==> src/rtl/hcsr04_pkg.sv <==
// Shared definitions for the HC-SR04 echo emulator: state encoding, cycle-count
// formulas and jitter LFSR constants.
package hcsr04_pkg;

  typedef enum logic [2:0] {
    ST_IDLE,
    ST_TRIG_HIGH,
    ST_BURST,
    ST_ECHO,
    ST_HOLDOFF
  } state_t;

  localparam logic [7:0] LFSR_TAPS = 8'hB8;  // x^8 + x^6 + x^5 + x^4 + 1
  localparam logic [7:0] LFSR_SEED = 8'hA5;

  function automatic logic [31:0] cyc_per_us(input logic [31:0] clk_hz);
    return clk_hz / 32'd1_000_000;
  endfunction

  function automatic logic [31:0] us_to_cyc(input logic [31:0] us, input logic [31:0] clk_hz);
    return us * cyc_per_us(clk_hz);
  endfunction

  function automatic logic [31:0] timeout_cyc(input logic [31:0] timeout_us, input logic [31:0] clk_hz);
    return us_to_cyc(timeout_us, clk_hz);
  endfunction

  function automatic logic [31:0] holdoff_cyc(input logic [31:0] holdoff_us, input logic [31:0] clk_hz);
    return us_to_cyc(holdoff_us, clk_hz);
  endfunction

  // Echo width in cycles; out-of-range distances report "no object".
  function automatic logic [31:0] echo_cyc(input logic [31:0] dist_cm, input logic [31:0] us_per_cm,
                                           input logic [31:0] max_cm, input logic [31:0] timeout_us,
                                           input logic [31:0] clk_hz);
    if (dist_cm == 32'd0 || dist_cm > max_cm)
      return timeout_cyc(timeout_us, clk_hz);
    return dist_cm * us_per_cm * cyc_per_us(clk_hz);
  endfunction

  function automatic logic [31:0] max32(input logic [31:0] a, input logic [31:0] b);
    return (a > b) ? a : b;
  endfunction

endpackage

==> src/rtl/sync_2ff.sv <==
// Generic two-flop synchronizer for asynchronous single-bit or bus inputs.
module sync_2ff #(
  parameter int unsigned WIDTH = 1
) (
  input  logic             clk,
  input  logic             rst,
  input  logic [WIDTH-1:0] d,
  output logic [WIDTH-1:0] q
);

  logic [WIDTH-1:0] meta_q;

  always_ff @(posedge clk) begin
    if (rst) begin
      meta_q <= '0;
      q      <= '0;
    end else begin
      meta_q <= d;
      q      <= meta_q;
    end
  end

endmodule

==> src/rtl/hcsr04_echo_emulator.sv <==
// HC-SR04 responder: validates the trigger, waits the burst delay, returns a
// distance-coded echo, then holds off. Optional jitter via `ECHO_JITTER_EN.
module hcsr04_echo_emulator
  import hcsr04_pkg::*;
#(
  parameter int unsigned CLK_FREQ_HZ    = 50_000_000,
  parameter int unsigned TRIG_MIN_US    = 10,
  parameter int unsigned BURST_DELAY_US = 200,
  parameter int unsigned US_PER_CM      = 58,
  parameter int unsigned MAX_DIST_CM    = 400,
  parameter int unsigned TIMEOUT_US     = 38000,
  parameter int unsigned HOLDOFF_US     = 10000
) (
  input  logic       clk,
  input  logic       rst,
  input  logic       trigger_i,
  input  logic [8:0] distance_cm_i,
  output logic       echo_o,
  output logic       busy_o,
  output logic       meas_done_o,
  output logic       short_trig_o
);

  localparam logic [31:0] CYC       = cyc_per_us(CLK_FREQ_HZ);
  localparam logic [31:0] TRIG_CYC  = us_to_cyc(TRIG_MIN_US, CLK_FREQ_HZ);
  localparam logic [31:0] BURST_CYC = us_to_cyc(BURST_DELAY_US, CLK_FREQ_HZ);
  localparam logic [31:0] HOLD_CYC  = holdoff_cyc(HOLDOFF_US, CLK_FREQ_HZ);
  localparam logic [31:0] TMO_CYC   = timeout_cyc(TIMEOUT_US, CLK_FREQ_HZ);
  localparam logic [31:0] DIST_CYC  = MAX_DIST_CM * US_PER_CM * CYC;
  localparam logic [31:0] JIT_CYC   = 32'd7 * CYC;
  localparam logic [31:0] MAX_CYC   = max32(max32(TMO_CYC, DIST_CYC) + JIT_CYC,
                                            max32(HOLD_CYC, max32(BURST_CYC, TRIG_CYC)));
  localparam int unsigned CNT_W     = $clog2(MAX_CYC + 32'd1);

  localparam logic [CNT_W-1:0] TRIG_LAST  = CNT_W'(TRIG_CYC - 32'd1);
  localparam logic [CNT_W-1:0] BURST_LAST = CNT_W'(BURST_CYC - 32'd1);
  localparam logic [CNT_W-1:0] HOLD_LAST  = CNT_W'(HOLD_CYC - 32'd1);

  state_t           state_q, state_d;
  logic [CNT_W-1:0] cnt_q, cnt_d;
  logic [CNT_W-1:0] echo_last_q;
  logic [8:0]       dist_q;
  logic             armed_q, armed_d;
  logic             meas_done_q, meas_done_d;
  logic             short_q, short_d;
  logic             load_dist, load_len;
  logic             trig_s;
  logic [31:0]      jitter;
  logic [31:0]      w_full;

  sync_2ff #(.WIDTH(1)) u_trig_sync (
    .clk (clk),
    .rst (rst),
    .d   (trigger_i),
    .q   (trig_s)
  );

`ifdef ECHO_JITTER_EN
  logic [7:0] lfsr_q;

  always_ff @(posedge clk) begin
    if (rst) lfsr_q <= LFSR_SEED;
    else     lfsr_q <= {lfsr_q[6:0], ^(lfsr_q & LFSR_TAPS)};
  end

  assign jitter = 32'(lfsr_q[2:0]) * CYC;
`else
  assign jitter = '0;
`endif

  assign w_full = echo_cyc(32'(dist_q), US_PER_CM, MAX_DIST_CM, TIMEOUT_US, CLK_FREQ_HZ) + jitter;

  always_comb begin
    state_d     = state_q;
    armed_d     = armed_q;
    meas_done_d = 1'b0;
    short_d     = 1'b0;
    load_dist   = 1'b0;
    load_len    = 1'b0;
    case (state_q)
      ST_IDLE: begin
        // A trigger still high when holdoff ended must drop before it counts.
        if (!trig_s) armed_d = 1'b1;
        if (trig_s && armed_q) state_d = ST_TRIG_HIGH;
      end
      ST_TRIG_HIGH: begin
        if (!trig_s) begin
          if (cnt_q >= TRIG_LAST) begin
            state_d   = ST_BURST;
            load_dist = 1'b1;
          end else begin
            state_d = ST_IDLE;
            short_d = 1'b1;
          end
        end
      end
      ST_BURST: begin
        if (cnt_q == BURST_LAST) begin
          state_d  = ST_ECHO;
          load_len = 1'b1;
        end
      end
      ST_ECHO: begin
        if (cnt_q == echo_last_q) begin
          state_d     = ST_HOLDOFF;
          meas_done_d = 1'b1;
        end
      end
      ST_HOLDOFF: begin
        if (cnt_q == HOLD_LAST) begin
          state_d = ST_IDLE;
          armed_d = !trig_s;
        end
      end
      default: state_d = ST_IDLE;
    endcase

    if (state_d != state_q)  cnt_d = '0;
    else if (cnt_q != '1)    cnt_d = cnt_q + 1'b1;
    else                     cnt_d = cnt_q;
  end

  always_ff @(posedge clk) begin
    if (rst) begin
      state_q     <= ST_IDLE;
      cnt_q       <= '0;
      echo_last_q <= '0;
      dist_q      <= '0;
      armed_q     <= 1'b1;
      meas_done_q <= 1'b0;
      short_q     <= 1'b0;
    end else begin
      state_q     <= state_d;
      cnt_q       <= cnt_d;
      armed_q     <= armed_d;
      meas_done_q <= meas_done_d;
      short_q     <= short_d;
      if (load_dist) dist_q      <= distance_cm_i;
      if (load_len)  echo_last_q <= CNT_W'(w_full - 32'd1);
    end
  end

  assign echo_o       = (state_q == ST_ECHO);
  assign busy_o       = (state_q != ST_IDLE);
  assign meas_done_o  = meas_done_q;
  assign short_trig_o = short_q;

endmodule
==> config.mk <==
export PLATFORM = asap7
export DESIGN_NAME = hcsr04_echo_emulator
export DESIGN_NICKNAME = d
export VERILOG_FILES = /design/src/rtl/hcsr04_pkg.sv /design/src/rtl/sync_2ff.sv /design/src/rtl/hcsr04_echo_emulator.sv
export SDC_FILE = /design/constraint.sdc
export NUM_CORES = 1
export LEC_CHECK = 0
export BUFFER_PORTS_ARGS = -buffer_cell BUFx4_ASAP7_75t_R
export CAP_MARGIN = 20
export CORE_ASPECT_RATIO = 0.75
export CORE_MARGIN = 0.75
export CORE_UTILIZATION = 34
export CORNER = TC
export CTS_BUF_LIST = BUFx4_ASAP7_75t_R
export DETAILED_ROUTE_END_ITERATION = 10
export GPL_ROUTABILITY_DRIVEN = 0
export SYNTH_ARGS = -nofsm -noshare
export SYNTH_HDL_FRONTEND = slang
export SYNTH_SLANG_ARGS = --single-unit
==> constraint.sdc <==
# times in ps, capacitances in fF
create_clock -name clk -period 1050 [get_ports clk]
set_input_delay 0 -clock clk [delete_from_list [all_inputs] [get_ports clk]]
set_output_delay 0 -clock clk [all_outputs]
set_load 2 [all_outputs]
# --- After elaboration in Yosys (flattened, before gate mapping) ---
# Index checks and enable logic that the tools add are counted.
word_totals:
  output_inout_bits: 4
  inputBits: 12
  ff_bits: 59
  elab_cells: 59
op_classes:
  magnitude_cmp: 2
  reduce_logical: 11
  bitwise_logic: 2
  multipliers: 2
  add_sub_neg: 2
  n_mux: 20
  eq_ne: 11
op_table:
  columns: ["op", "count"]
  rows:
  - ["2-to-1 mux 21 bit", 2]
  - ["adder 21 x 1 -> 21 bit (second input constant)", 1]
  - ["== test 21 x 14 -> 1 bit (second input constant)", 1]
  - ["== test 21 x 19 -> 1 bit (second input constant)", 1]
  - ["== test 21 bit", 1]
  - ["greater-or-equal comparator 21 x 9 -> 1 bit (second input constant)", 1]
  - ["inequality test 21 bit (second input constant)", 1]
  - ["subtractor 21 x 1 -> 21 bit (second input constant)", 1]
  - ["multiplier 14 x 5 -> 19 bit (second input constant)", 1]
  - ["2-to-1 mux 3 bit", 5]
  - ["one-hot mux 3 bit (5 select lines)", 1]
  - ["multiplier 9 x 5 -> 14 bit (second input constant)", 1]
  - ["2-to-1 mux 1 bit", 10]
  - ["> comparator 9 bit (second input constant)", 1]
  - ["logical NOT 9 bit", 1]
  - ["== test 3 x 2 -> 1 bit (second input constant)", 2]
  - ["inequality test 2 bit (second input constant)", 2]
  - ["OR reduction 2 bit", 2]
  - ["== test 3 x 1 -> 1 bit (second input constant)", 1]
  - ["== test 3 bit (second input constant)", 1]
  - ["logical NOT 3 bit", 1]
  - ["inequality test 3 bit", 1]
  - ["AND reduction 3 bit", 1]
  - ["nonzero test 3 bit", 1]
  - ["8 further kinds", 9]

# --- Logic depth before layout (Yosys ltp) ---
# Gate-level depths: netlist of run 1.
logic_depth:
  word_depth: 6
  mapped_depth: 22
  depth_no_buf: 21

# --- Modules after synthesis ---
# A second synthesis of run 1 with hierarchy kept.
hier_totals:
  cells_unflattened: 734
  hier_area_um2: 90.469
modules_own_cells:
  columns: ["module", "seq_area_each_um2", "n_inst", "cells_per_inst", "area_per_inst_um2"]
  rows:
  - ["hcsr04_echo_emulator", 16.330, 1, 728, 89.550]
  - ["sync_2ff", 0.583, 1, 6, 0.919]

# --- Least setup slack after synthesis of run 1 ---
# Ideal clock, no wire load.
synth_path:
  path_kind: "flip-flop to flip-flop"
  startpoint: "register dist_q[3]"
  endpoint: "register echo_last_q[18]"
  arrival_ps: 767.9
  setup_time_ps: 20.1
  n_path_buf: 1
  setup_slack_ps: 262.0
  stages_incl_launch_ff: 22
  synth_period_minus_slack_ps: 788.0
  required_ps: 1029.9
  cell_sequence: "DFFHQNx1 BUFx4f XNOR2x2 AND2x2 FAx1 INVx1 FAx1 OAI21x1 AO31x2 AO221x1 AO21x1 NAND2x1 INVx2 FAx1 OA31x2 OA31x2 OA211x2 OR2x2 AO31x2 AO21x1 XNOR2x1 OA211x2"
synth_via:
  elab_chain_cells: 5
  elab_cells_between_ends: 8
  cone_classes: "add/sub (1); mul (2); order compare (1); mux (2); reduce/logical (2)"
synth_rtl:
  columns: ["element", "line_no", "rtl"]
  rows:
  - ["start, declared", "hcsr04_echo_emulator.sv:42", "logic [8:0] dist_q;"]
  - ["start signal, assigned", "hcsr04_echo_emulator.sv:138", "if (load_dist) dist_q <= distance_cm_i;"]
  - ["branches (longest 3 deep; another with multiplier 14 x 5 -> 19 bit)", null, null]
  - ["2-to-1 mux 21 bit *", "hcsr04_pkg.sv:38", "return dist_cm * us_per_cm * cyc_per_us(clk_hz);"]
  - ["subtractor 21 x 1 -> 21 bit *", "hcsr04_echo_emulator.sv:139", "if (load_len) echo_last_q <= CNT_W'(w_full - 32'd1);"]
  - ["end signal, assigned", "hcsr04_echo_emulator.sv:139", null]
  - ["end, declared", "hcsr04_echo_emulator.sv:41", "logic [CNT_W-1:0] echo_last_q;"]
# Every way passes the cells marked *.
# A chain may end at the register's enable or synchronous reset.

# --- Worst setup path in the final report of run 1 ---
layout_path:
  startpoint: "register dist_q[2]"
  endpoint: "register echo_last_q[18]"
# Same word-level chain as after synthesis.

==> results of run 1 <==
-- stage by stage --
step / utilization / instances
floorplan: - / 664
global placement: 0.355 / 745
global route: 0.368 / 785
CTS: 0.368 / 785
detailed placement: 0.355 / 745
finish: 0.368 / 785
-- power by group --
group	leakage, nW	internal (mW)	total [mW]	switching [mW]
registers	12.7	0.0655	0.0662	0.000593
logic	80.1	0.00345	0.00624	0.00270
clock network	1.51	0.0173	0.0423	0.0249
-- state kept, by name (all words and copies together) (netlist names) --
name and flops:
state_q 3, u_trig_sync.q 1, echo_last_q 20, meas_done_o 1, cnt_q 21, u_trig_sync.meta_q 1, dist_q 9, short_trig_o 1
armed_q 1
-- tightest hold or removal path, stage by stage --
cell and delay, ps:
BUFx2 15, BUFx4 24, BUFx2 18, OA211x2 30
-- metal layers --
layer	routed length (um)	vias up
M7	0	-
M6	0	0
M5	9	0
M4	130	16
M3	697	290
M2	735	3246
M1	-	2322
-- final cells by class --
cell class                 instances  area share
sequential                        58       0.194
tap                               98      0.0328
clock inverter                     7     0.00518
inverter                          54      0.0276
timing repair buffer              42      0.0406
clock buffer                       9      0.0105
multi-input combinational        517       0.689
-- kinds of logic after synthesis --
kind of cell,synth area share
xor+xnor,0.164
flops,0.206
compound gates,0.226
buf+inv,0.0640
simple gates,0.284
fa+ha+maj,0.0563
-- cell usage in the layout, fill, tap and decap left out, types with 6 or more instances in the layout --
| master | n |
|---|---|
| OR4x1 | 14 |
| FAx1 | 15 |
| INVx2 | 6 |
| AND4x1 | 10 |
| NOR2x1 | 25 |
| AO21x1 | 31 |
| MAJx2 | 12 |
| AND3x1 | 41 |
| AOI21x1 | 10 |
| OAI22x1 | 6 |
| INVx1 | 52 |
| OR5x1 | 7 |
| NAND2x1 | 57 |
| BUFx4 | 24 |
| XOR2x2 | 42 |
| OR3x1 | 38 |
| OA211x2 | 33 |
| DFFHQNx1 | 58 |
| OAI21x1 | 15 |
| OA21x2 | 28 |
| AO221x1 | 9 |
| BUFx2 | 24 |
| XNOR2x2 | 39 |
| AO31x2 | 7 |
| AND2x2 | 26 |
| OR2x2 | 21 |
-- how the worst max path moves through the flow --
stage | endpoint
CTS | echo_last_q[18]
global placement | echo_last_q[18]
finish | echo_last_q[18]
detailed placement | echo_last_q[18]
floorplan | echo_last_q[18]
global route | echo_last_q[18]
==> impl_metrics.py, run 1 <==
metrics = {
    "synthesis": {
        "yosysUniqueCellTypes": 40,
        "synth_flop_cell": "DFFHQNx1",
        "yosys.area.top_type_share": 0.206,
        "syn_avg_cell_area_sq_um": 0.124,
        "synth.yosys.seq_area_share": 0.206,
        "synth_area_leaders": "DFFHQNx1 21%, XOR2x2 8.2%, XNOR2x2 7.6%",
        "syn_inst": 664,
        "syn_area_sq_um": 82.3,
        "synth.most_common_cell": "DFFHQNx1",
        "ys_ff_latch": 58,
        "synthTopCellsByCount": "58 x DFFHQNx1, 57 x NAND2x1, 52 x INVx1",
        "yosys_warnings": 1,
        "synth-async-reset-ratio": 0,
        "synth_area_leader_cell": "DFFHQNx1",
        "syn_nets": 691,
    },
    "critical_path": {
        "path_cells": "FAx1 > XOR2x2 > FAx1 > OAI21x1 > AO31x2 > AO221x1 > AO21x1 > NAND2x1 > INVx2 > FAx1 > OA21x2 > OA31x2 > OA211x2 > OR2x2 > AO31x2 > AO21x1 > XNOR2x1 > OA211x2",
        "r2r_slack_ps": 102,
        "critPathCaptureType": "flop",
        "cp_top_family": "adder cells",
        "cp_common_cell": "FAx1",
        "cp_num_buf_inv": 1,
        "critical_path.slowest_cell": "FAx1",
        "r2r-end": "echo_last_q[18]",
        "cp_max_fo": 17,
        "setup.worst_path.start": "dist_q[2]",
        "cp.arrival_ps": 1004,
        "required_ps": 1107,
        "worst_r2r_path_depth": 18,
        "r2r-start": "dist_q[2]",
        "cp_slowest_stage_delay_ps": 146,
        "path_depth": 18,
        "critPathKind": "flop to flop",
        "startpoint_type": "flop",
    },
    "floorplan": {
        "rows": 49,
        "dieArea_sq_um": 291,
        "initial_core_util": 0.347,
        "core-area_sq_um": 237,
        "ios": 16,
        "die_h_um": 15.0,
        "fp.dieW_um": 19.5,
    },
    "clock_network": {
        "holdBufCountCts": 24,
        "cts_setup_buffers": 0,
        "cts_buffers": 9,
        "htreeDepth": 3,
        "clockBufferDepth": 2,
        "cts_tree": "done",
        "clock_latency_ps": 62,
        "cts.sinks": 58,
        "cts_root_buffer": "BUFx4",
        "ctsResizeCount": 0,
        "path_clk_slew_ps": 22,
    },
    "grt": {
        "grt_max_degree": 26,
        "use_m4": 0.0151,
        "grt_use_m2": 0.180,
        "grt_first_pass_wirelength_um": 2560,
        "grt.total_usage": 0.0656,
        "busiest_layer": "M2",
        "grt_pass1_vias": 5287,
        "overflow": 0,
        "use_m3": 0.116,
    },
    "layout": {
        "seqCellArea_sq_um": 16.9,
        "syn2layout_area_growth_pct": 5.97,
        "finalInstanceArea_sq_um": 87.2,
        "multi_input_area_sq_um": 60.1,
        "nFillCells": 1117,
        "fin_nets": 709,
        "antennaDiodeCount": 0,
        "drive_gt1_frac": 0.406,
    },
    "drt": {
        "routed_wirelength_um": 1570,
        "first_pass_iters": 4,
        "drt-initial-drc-count": 233,
        "drc_errors": 0,
        "viasPerCell": 7.48,
        "detail-route-antenna-nets": 0,
        "vias": 5874,
        "post_drt_wl_per_cell_um": 2.00,
    },
    "timing": {
        "hold_viol": 0,
        "fmax_mhz": 1060,
        "maxSlewViolCount": 0,
        "layout_min_cycle_time_ps": 948,
        "fin_skew_ps": 4.92,
        "slew-limit-headroom": 0.176,
        "rsz0062_at_grt": "false",
        "hold_ws_ps": 9.04,
        "setup_viol": 0,
        "final.period_utilization": 0.903,
        "tns_ps": 0,
        "tightest_slew_ps": 264,
        "worst_slack_ps": 102,
    },
    "hold_path": {
        "worstHoldPathCells": 4,
        "hp-start": "distance_cm_i[5]",
        "min_delay_worst_endpoint": "dist_q[5]",
        "worstHoldPathType": "input port to flop",
    },
    "flow_run": {
        "cap_violations": 0,
    },
    "pwr": {
        "p_leak_nw": 94.3,
        "power_per_cell_area_nw_per_um2": 1320,
        "vdd_ir_drop_max_v": 0.000823,
        "fin_total_pwr_uw": 115,
    },
    "status": {
        "outcome": "finished clean",
    },
    "placed_design": {
        "dpl_worst_slack_ps": 105,
        "port_buffers": 15,
        "hpwl_um": 1240,
        "placedInstanceArea_sq_um": 84.1,
    },
}
(Power assumes the default switching activity.)
==> run 2, diff against run 1 <==
--- a/config.mk
+++ b/config.mk
@@ -14,6 +14,8 @@
 export CTS_BUF_LIST = BUFx4_ASAP7_75t_R
 export DETAILED_ROUTE_END_ITERATION = 10
 export GPL_ROUTABILITY_DRIVEN = 0
+export GPL_TIMING_DRIVEN = 0
+export REMOVE_ABC_BUFFERS = 1
 export SYNTH_ARGS = -nofsm -noshare
 export SYNTH_HDL_FRONTEND = slang
 export SYNTH_SLANG_ARGS = --single-unit
==> constraint.sdc (replaced) <==
# times in ps, capacitances in fF
create_clock -name clk -period 1050 [get_ports clk]
set_input_delay 105 -clock clk [delete_from_list [all_inputs] [get_ports clk]]
set_output_delay 105 -clock clk [all_outputs]
set_load 2 [all_outputs]
==> run 2 against run 1 <==
Net effect: critical path depth unchanged; clock power is essentially flat; flip-flop and latch count is the same; cell count decreased by 3.4%; core utilization fell by 0.85 points; largest power group unchanged.
==> impl_metrics.py, run 2 (same netlist as run 1, synthesis figures left out) <==
metrics = {
    "critical_path": {
        "required_ps": 1105,
        "cp_max_fo": 23,
        "cp.arrival_ps": 1067,
        "critPathCaptureType": "flop",
        "startpoint_type": "flop",
        "critPathKind": "flop to flop",
    },
    "clock_network": {
        "clock_latency_ps": 61,
        "holdBufCountCts": 0,
        "htreeDepth": 3,
        "path_clk_slew_ps": 22,
        "cts_root_buffer": "BUFx4",
        "ctsResizeCount": 0,
        "cts_buffers": 9,
        "cts_tree": "done",
        "clockBufferDepth": 2,
        "cts.sinks": 58,
        "cts_setup_buffers": 0,
    },
    "layout": {
        "antennaDiodeCount": 0,
        "reg_top3": "cnt_q: 21 flops, echo_last_q: 20 flops, dist_q: 9 flops",
        "finalInstanceArea_sq_um": 85.2,
        "syn2layout_area_growth_pct": 3.53,
        "multi_input_area_sq_um": 60.1,
        "nFillCells": 1145,
        "largest_register_ffs": 21,
        "drive_gt1_frac": 0.382,
        "fin_nets": 682,
        "final_util": 0.359,
        "layout_common_cells": "58 x DFFHQNx1, 57 x NAND2x1, 52 x INVx1",
        "seqCellArea_sq_um": 16.9,
        "mostFrequentLayoutCell": "DFFHQNx1",
        "regMostFlops": "cnt_q",
    },
    "grt": {
        "grt_pass1_vias": 5245,
        "overflow": 0,
        "grt_first_pass_wirelength_um": 2520,
        "busiest_layer": "M2",
        "use_m3": 0.112,
        "grt_max_degree": 26,
        "grt_use_m2": 0.179,
        "use_m4": 0.0135,
        "grt.total_usage": 0.0639,
    },
    "timing": {
        "final.period_utilization": 0.964,
        "layout_min_cycle_time_ps": 1013,
        "rsz0062_at_grt": "false",
        "fmax_mhz": 988,
        "maxSlewViolCount": 0,
        "tns_ps": 0,
        "setup_viol": 0,
        "tightest_slew_ps": 262,
        "slew-limit-headroom": 0.180,
        "fin_skew_ps": 4.46,
        "hold_viol": 0,
    },
    "floorplan": {
        "ios": 16,
        "initial_core_util": 0.347,
        "rows": 49,
        "fp.dieW_um": 19.5,
        "core-area_sq_um": 237,
        "die_h_um": 15.0,
        "dieArea_sq_um": 291,
    },
    "drt": {
        "viasPerCell": 7.60,
        "post_drt_wl_per_cell_um": 2.03,
        "drt-initial-drc-count": 90,
        "drc_errors": 0,
        "first_pass_iters": 4,
        "vias": 5762,
        "routed_wirelength_um": 1540,
        "detail-route-antenna-nets": 0,
    },
    "pwr": {
        "vdd_ir_drop_max_v": 0.000794,
        "p_leak_nw": 92.0,
        "power_per_cell_area_nw_per_um2": 1330,
    },
    "placed_design": {
        "port_buffers": 15,
        "hpwl_um": 1220,
        "placedInstanceArea_sq_um": 83.8,
    },
    "flow_run": {
        "cap_violations": 0,
    },
    "hold_path": {
        "worstHoldPathType": "flop to flop",
    },
    "status": {
        "outcome": "finished clean",
    },
}
-- run 2: changes by cell type in the layout (fill, tap and decap cells not counted) --
cell,before,now
INVx3,2,4
BUFx2,24,0
INVx2,6,5
BUFx3,3,0
INVx4,1,0
-- run 2: worst paths after layout --
kind	from	slack, ps	cells after the start	to
worst min register to register	u_trig_sync.meta_q	50	1	u_trig_sync.q
worst max-delay path	dist_q[3]	37	18	echo_last_q[18]
worst min-delay path	u_trig_sync.meta_q	50	1	u_trig_sync.q
worst max register to register	dist_q[3]	37	18	echo_last_q[18]
-- run 2: layout make-up --
class                   instances  area share
clock buffers                   9      0.0108
inverters                      54      0.0282
clock inverters                 7     0.00531
repair buffers                 15      0.0180
well taps                      98      0.0335
flip-flops and latches         58       0.199
multi-input cells             517       0.706
-- run 2: critical path, cell delays in order, from the launching register on --
cell	delay, ps
DFFHQNx1	149
FAx1	110
XOR2x2	48
FAx1	147
OAI21x1	33
AO31x2	28
AO221x1	38
AO21x1	36
NAND2x1	44
INVx2	25
FAx1	106
OA21x2	42
OA31x2	26
OA211x2	36
OR2x2	27
AO31x2	21
AO21x1	23
XNOR2x1	21
OA211x2	32
-- run 2: report_power, final --
part | total (mW) | switching (mW) | internal (mW)
logic | 0.00468 | 0.00228 | 0.00233
clock network | 0.0421 | 0.0247 | 0.0174
registers | 0.0661 | 0.000586 | 0.0655
total | 0.113 | 0.0275 | 0.0853
-- run 2: stage by stage --
step | total power, mW | cells | worst slack, ps | hold slack (ps)
4_1_cts | 0.113 | 758 | 40.8 | 50.3
3_5_place_dp | 0.0735 | 742 | 40.9 | 49.7
5_1_grt | 0.116 | 758 | 1.62 | 52.9
3_3_place_gp | 0.0735 | 742 | 54.9 | 50.0
2_1_floorplan | 0.0715 | 629 | 130 | 47.7
6_report | 0.113 | 758 | 37.5 | 50.0
-- run 2: per-layer routing --
layer  share of wire  routed length, um  vias up
M7                 0                  0        -
M6                 0                  0        0
M5            0.0059                  9        0
M4             0.061                 94       12
M3              0.44                672      230
M2              0.49                759     3252
M1                 -                  -     2268
==> run 3, diff against run 2 <==
--- a/config.mk
+++ b/config.mk
@@ -7,7 +7,6 @@
 export LEC_CHECK = 0
 export BUFFER_PORTS_ARGS = -buffer_cell BUFx4_ASAP7_75t_R
 export CAP_MARGIN = 20
-export CORE_ASPECT_RATIO = 0.75
 export CORE_MARGIN = 0.75
 export CORE_UTILIZATION = 34
 export CORNER = TC
==> run 3 against run 2 <==
Net effect: first-iteration DRC count increased by 80%; clock power increased by 8.3%; non-clock buffer count unchanged; largest cell class unchanged; die area decreased by 0.16%; critical path depth unchanged; via count decreased by 4.8%; combinational power decreased by 1%; maximum frequency increased by 1.9%.
==> impl_metrics.py, run 3 (same netlist as run 1, synthesis figures left out) <==
metrics = {
    "pwr": {
        "switchingPower_uw": 30.2,
        "vdd_ir_drop_max_v": 0.000831,
        "fin_total_pwr_uw": 116,
        "p_int_uw": 86.0,
        "power_per_cell_area_nw_per_um2": 1360,
        "seqPwrFrac": 0.568,
        "switching_share": 0.260,
        "pwr-share-clk": 0.392,
        "p_leak_nw": 92.2,
        "combPwrFrac": 0.040,
    },
    "placed_design": {
        "hpwl_um": 1150,
        "placedInstanceArea_sq_um": 84.3,
        "port_buffers": 15,
        "dpl_worst_slack_ps": 56.4,
        "dp_cells": 758,
    },
    "timing": {
        "setup_viol": 0,
        "final.period_utilization": 0.947,
        "rsz0062_at_grt": "false",
        "maxSlewViolCount": 0,
        "hold_viol": 0,
        "tightest_slew_ps": 256,
        "slew-limit-headroom": 0.200,
        "tns_ps": 0,
        "fin_skew_ps": 4.90,
        "fmax_mhz": 1010,
        "layout_min_cycle_time_ps": 994,
        "hold_ws_ps": 48.9,
        "worst_slack_ps": 55.9,
    },
    "grt": {
        "grt_max_degree": 26,
        "grt.total_usage": 0.0641,
        "grt_first_pass_wirelength_um": 2410,
        "grt_pass1_vias": 5019,
        "overflow": 0,
    },
    "clock_network": {
        "cts_buffers": 9,
        "clockBufferDepth": 2,
        "cts_tree": "done",
        "cts_setup_buffers": 0,
        "ctsResizeCount": 0,
        "cts_root_buffer": "BUFx4",
        "clock_latency_ps": 64,
        "holdBufCountCts": 0,
        "cts.sinks": 58,
        "path_clk_slew_ps": 24,
        "htreeDepth": 3,
    },
    "drt": {
        "drt-m2-wl_um": 629,
        "drc_errors": 0,
        "viasPerCell": 7.09,
        "vias": 5488,
        "routed_wirelength_um": 1460,
        "first_pass_iters": 5,
        "drt-initial-drc-count": 162,
        "route.m4.wl_um": 61,
        "m3WireLength_um": 757,
        "detail-route-antenna-nets": 0,
        "top_layer": "M5",
        "post_drt_wl_per_cell_um": 1.89,
    },
    "critical_path": {
        "critPathKind": "flop to flop",
        "cp_top_family": "adder cells",
        "cp.arrival_ps": 1052,
        "cp_max_fo": 23,
        "startpoint_type": "flop",
        "cp_slowest_stage_delay_ps": 153,
        "cp_common_cell": "FAx1",
        "critical_path.slowest_cell": "DFFHQNx1",
        "critPathCaptureType": "flop",
        "required_ps": 1108,
        "cp_num_buf_inv": 1,
        "path_cells": "FAx1 > XOR2x2 > FAx1 > OAI21x1 > AO31x2 > AO221x1 > AO21x1 > NAND2x1 > INVx2 > FAx1 > OA21x2 > OA31x2 > OA211x2 > OR2x2 > AO31x2 > AO21x1 > XNOR2x1 > OA211x2",
    },
    "status": {
        "outcome": "finished clean",
    },
    "floorplan": {
        "dieArea_sq_um": 291,
        "core-area_sq_um": 239,
        "initial_core_util": 0.345,
        "die_h_um": 17.1,
        "fp.dieW_um": 17.1,
        "ios": 16,
        "rows": 57,
    },
    "layout": {
        "layout_common_cells": "58 x DFFHQNx1, 57 x NAND2x1, 52 x INVx1",
        "multi_input_area_sq_um": 60.1,
        "finalNonFillerCells": 774,
        "drive_gt1_frac": 0.382,
        "final_util": 0.360,
        "mostFrequentLayoutCell": "DFFHQNx1",
        "regMostFlops": "cnt_q",
        "fin_nets": 682,
        "nFillCells": 1144,
        "reg_top3": "cnt_q: 21 flops, echo_last_q: 20 flops, dist_q: 9 flops",
        "largest_register_ffs": 21,
        "antennaDiodeCount": 0,
        "seqCellArea_sq_um": 16.9,
        "syn2layout_area_growth_pct": 4.22,
        "finalInstanceArea_sq_um": 85.8,
    },
    "flow_run": {
        "cap_violations": 0,
    },
    "hold_path": {
        "worstHoldPathType": "flop to flop",
    },
}
-- run 3: per-layer routing --
metal / vias up / GRT usage
M1: 2270 / -
M2: 3045 / 0.151
M3: 157 / 0.133
M4: 16 / 0.0147
M5: 0 / 0.0115
M6: 0 / 0
M7: - / 0
-- run 3: layout make-up --
| type | instances | area share |
|---|---|---|
| Clock buffer | 9 | 0.0107 |
| Tap cell | 114 | 0.0388 |
| Multi-Input combinational cell | 517 | 0.701 |
| Clock inverter | 7 | 0.00646 |
| Timing Repair Buffer | 15 | 0.0179 |
| Inverter | 54 | 0.0281 |
| Sequential cell | 58 | 0.197 |
-- run 3: path summary, 6_finish.rpt --
check	startpoint	end	slack, ps	cells after the start
setup / recovery	dist_q[3]	echo_last_q[18]	56	18
hold / removal	u_trig_sync.meta_q	u_trig_sync.q	49	1
setup reg to reg	dist_q[3]	echo_last_q[18]	56	18
hold reg to reg	u_trig_sync.meta_q	u_trig_sync.q	49	1
-- run 3: power groups by stage --
stage | logic (mW) | clock network [mW] | registers (mW)
6_report | 0.00463 | 0.0456 | 0.0661
5_1_grt | 0.00485 | 0.0487 | 0.0661
2_1_floorplan | 0.00271 | 0 | 0.0688
3_3_place_gp | 0.00465 | 0 | 0.0688
4_1_cts | 0.00466 | 0.0467 | 0.0661
3_5_place_dp | 0.00465 | 0 | 0.0688
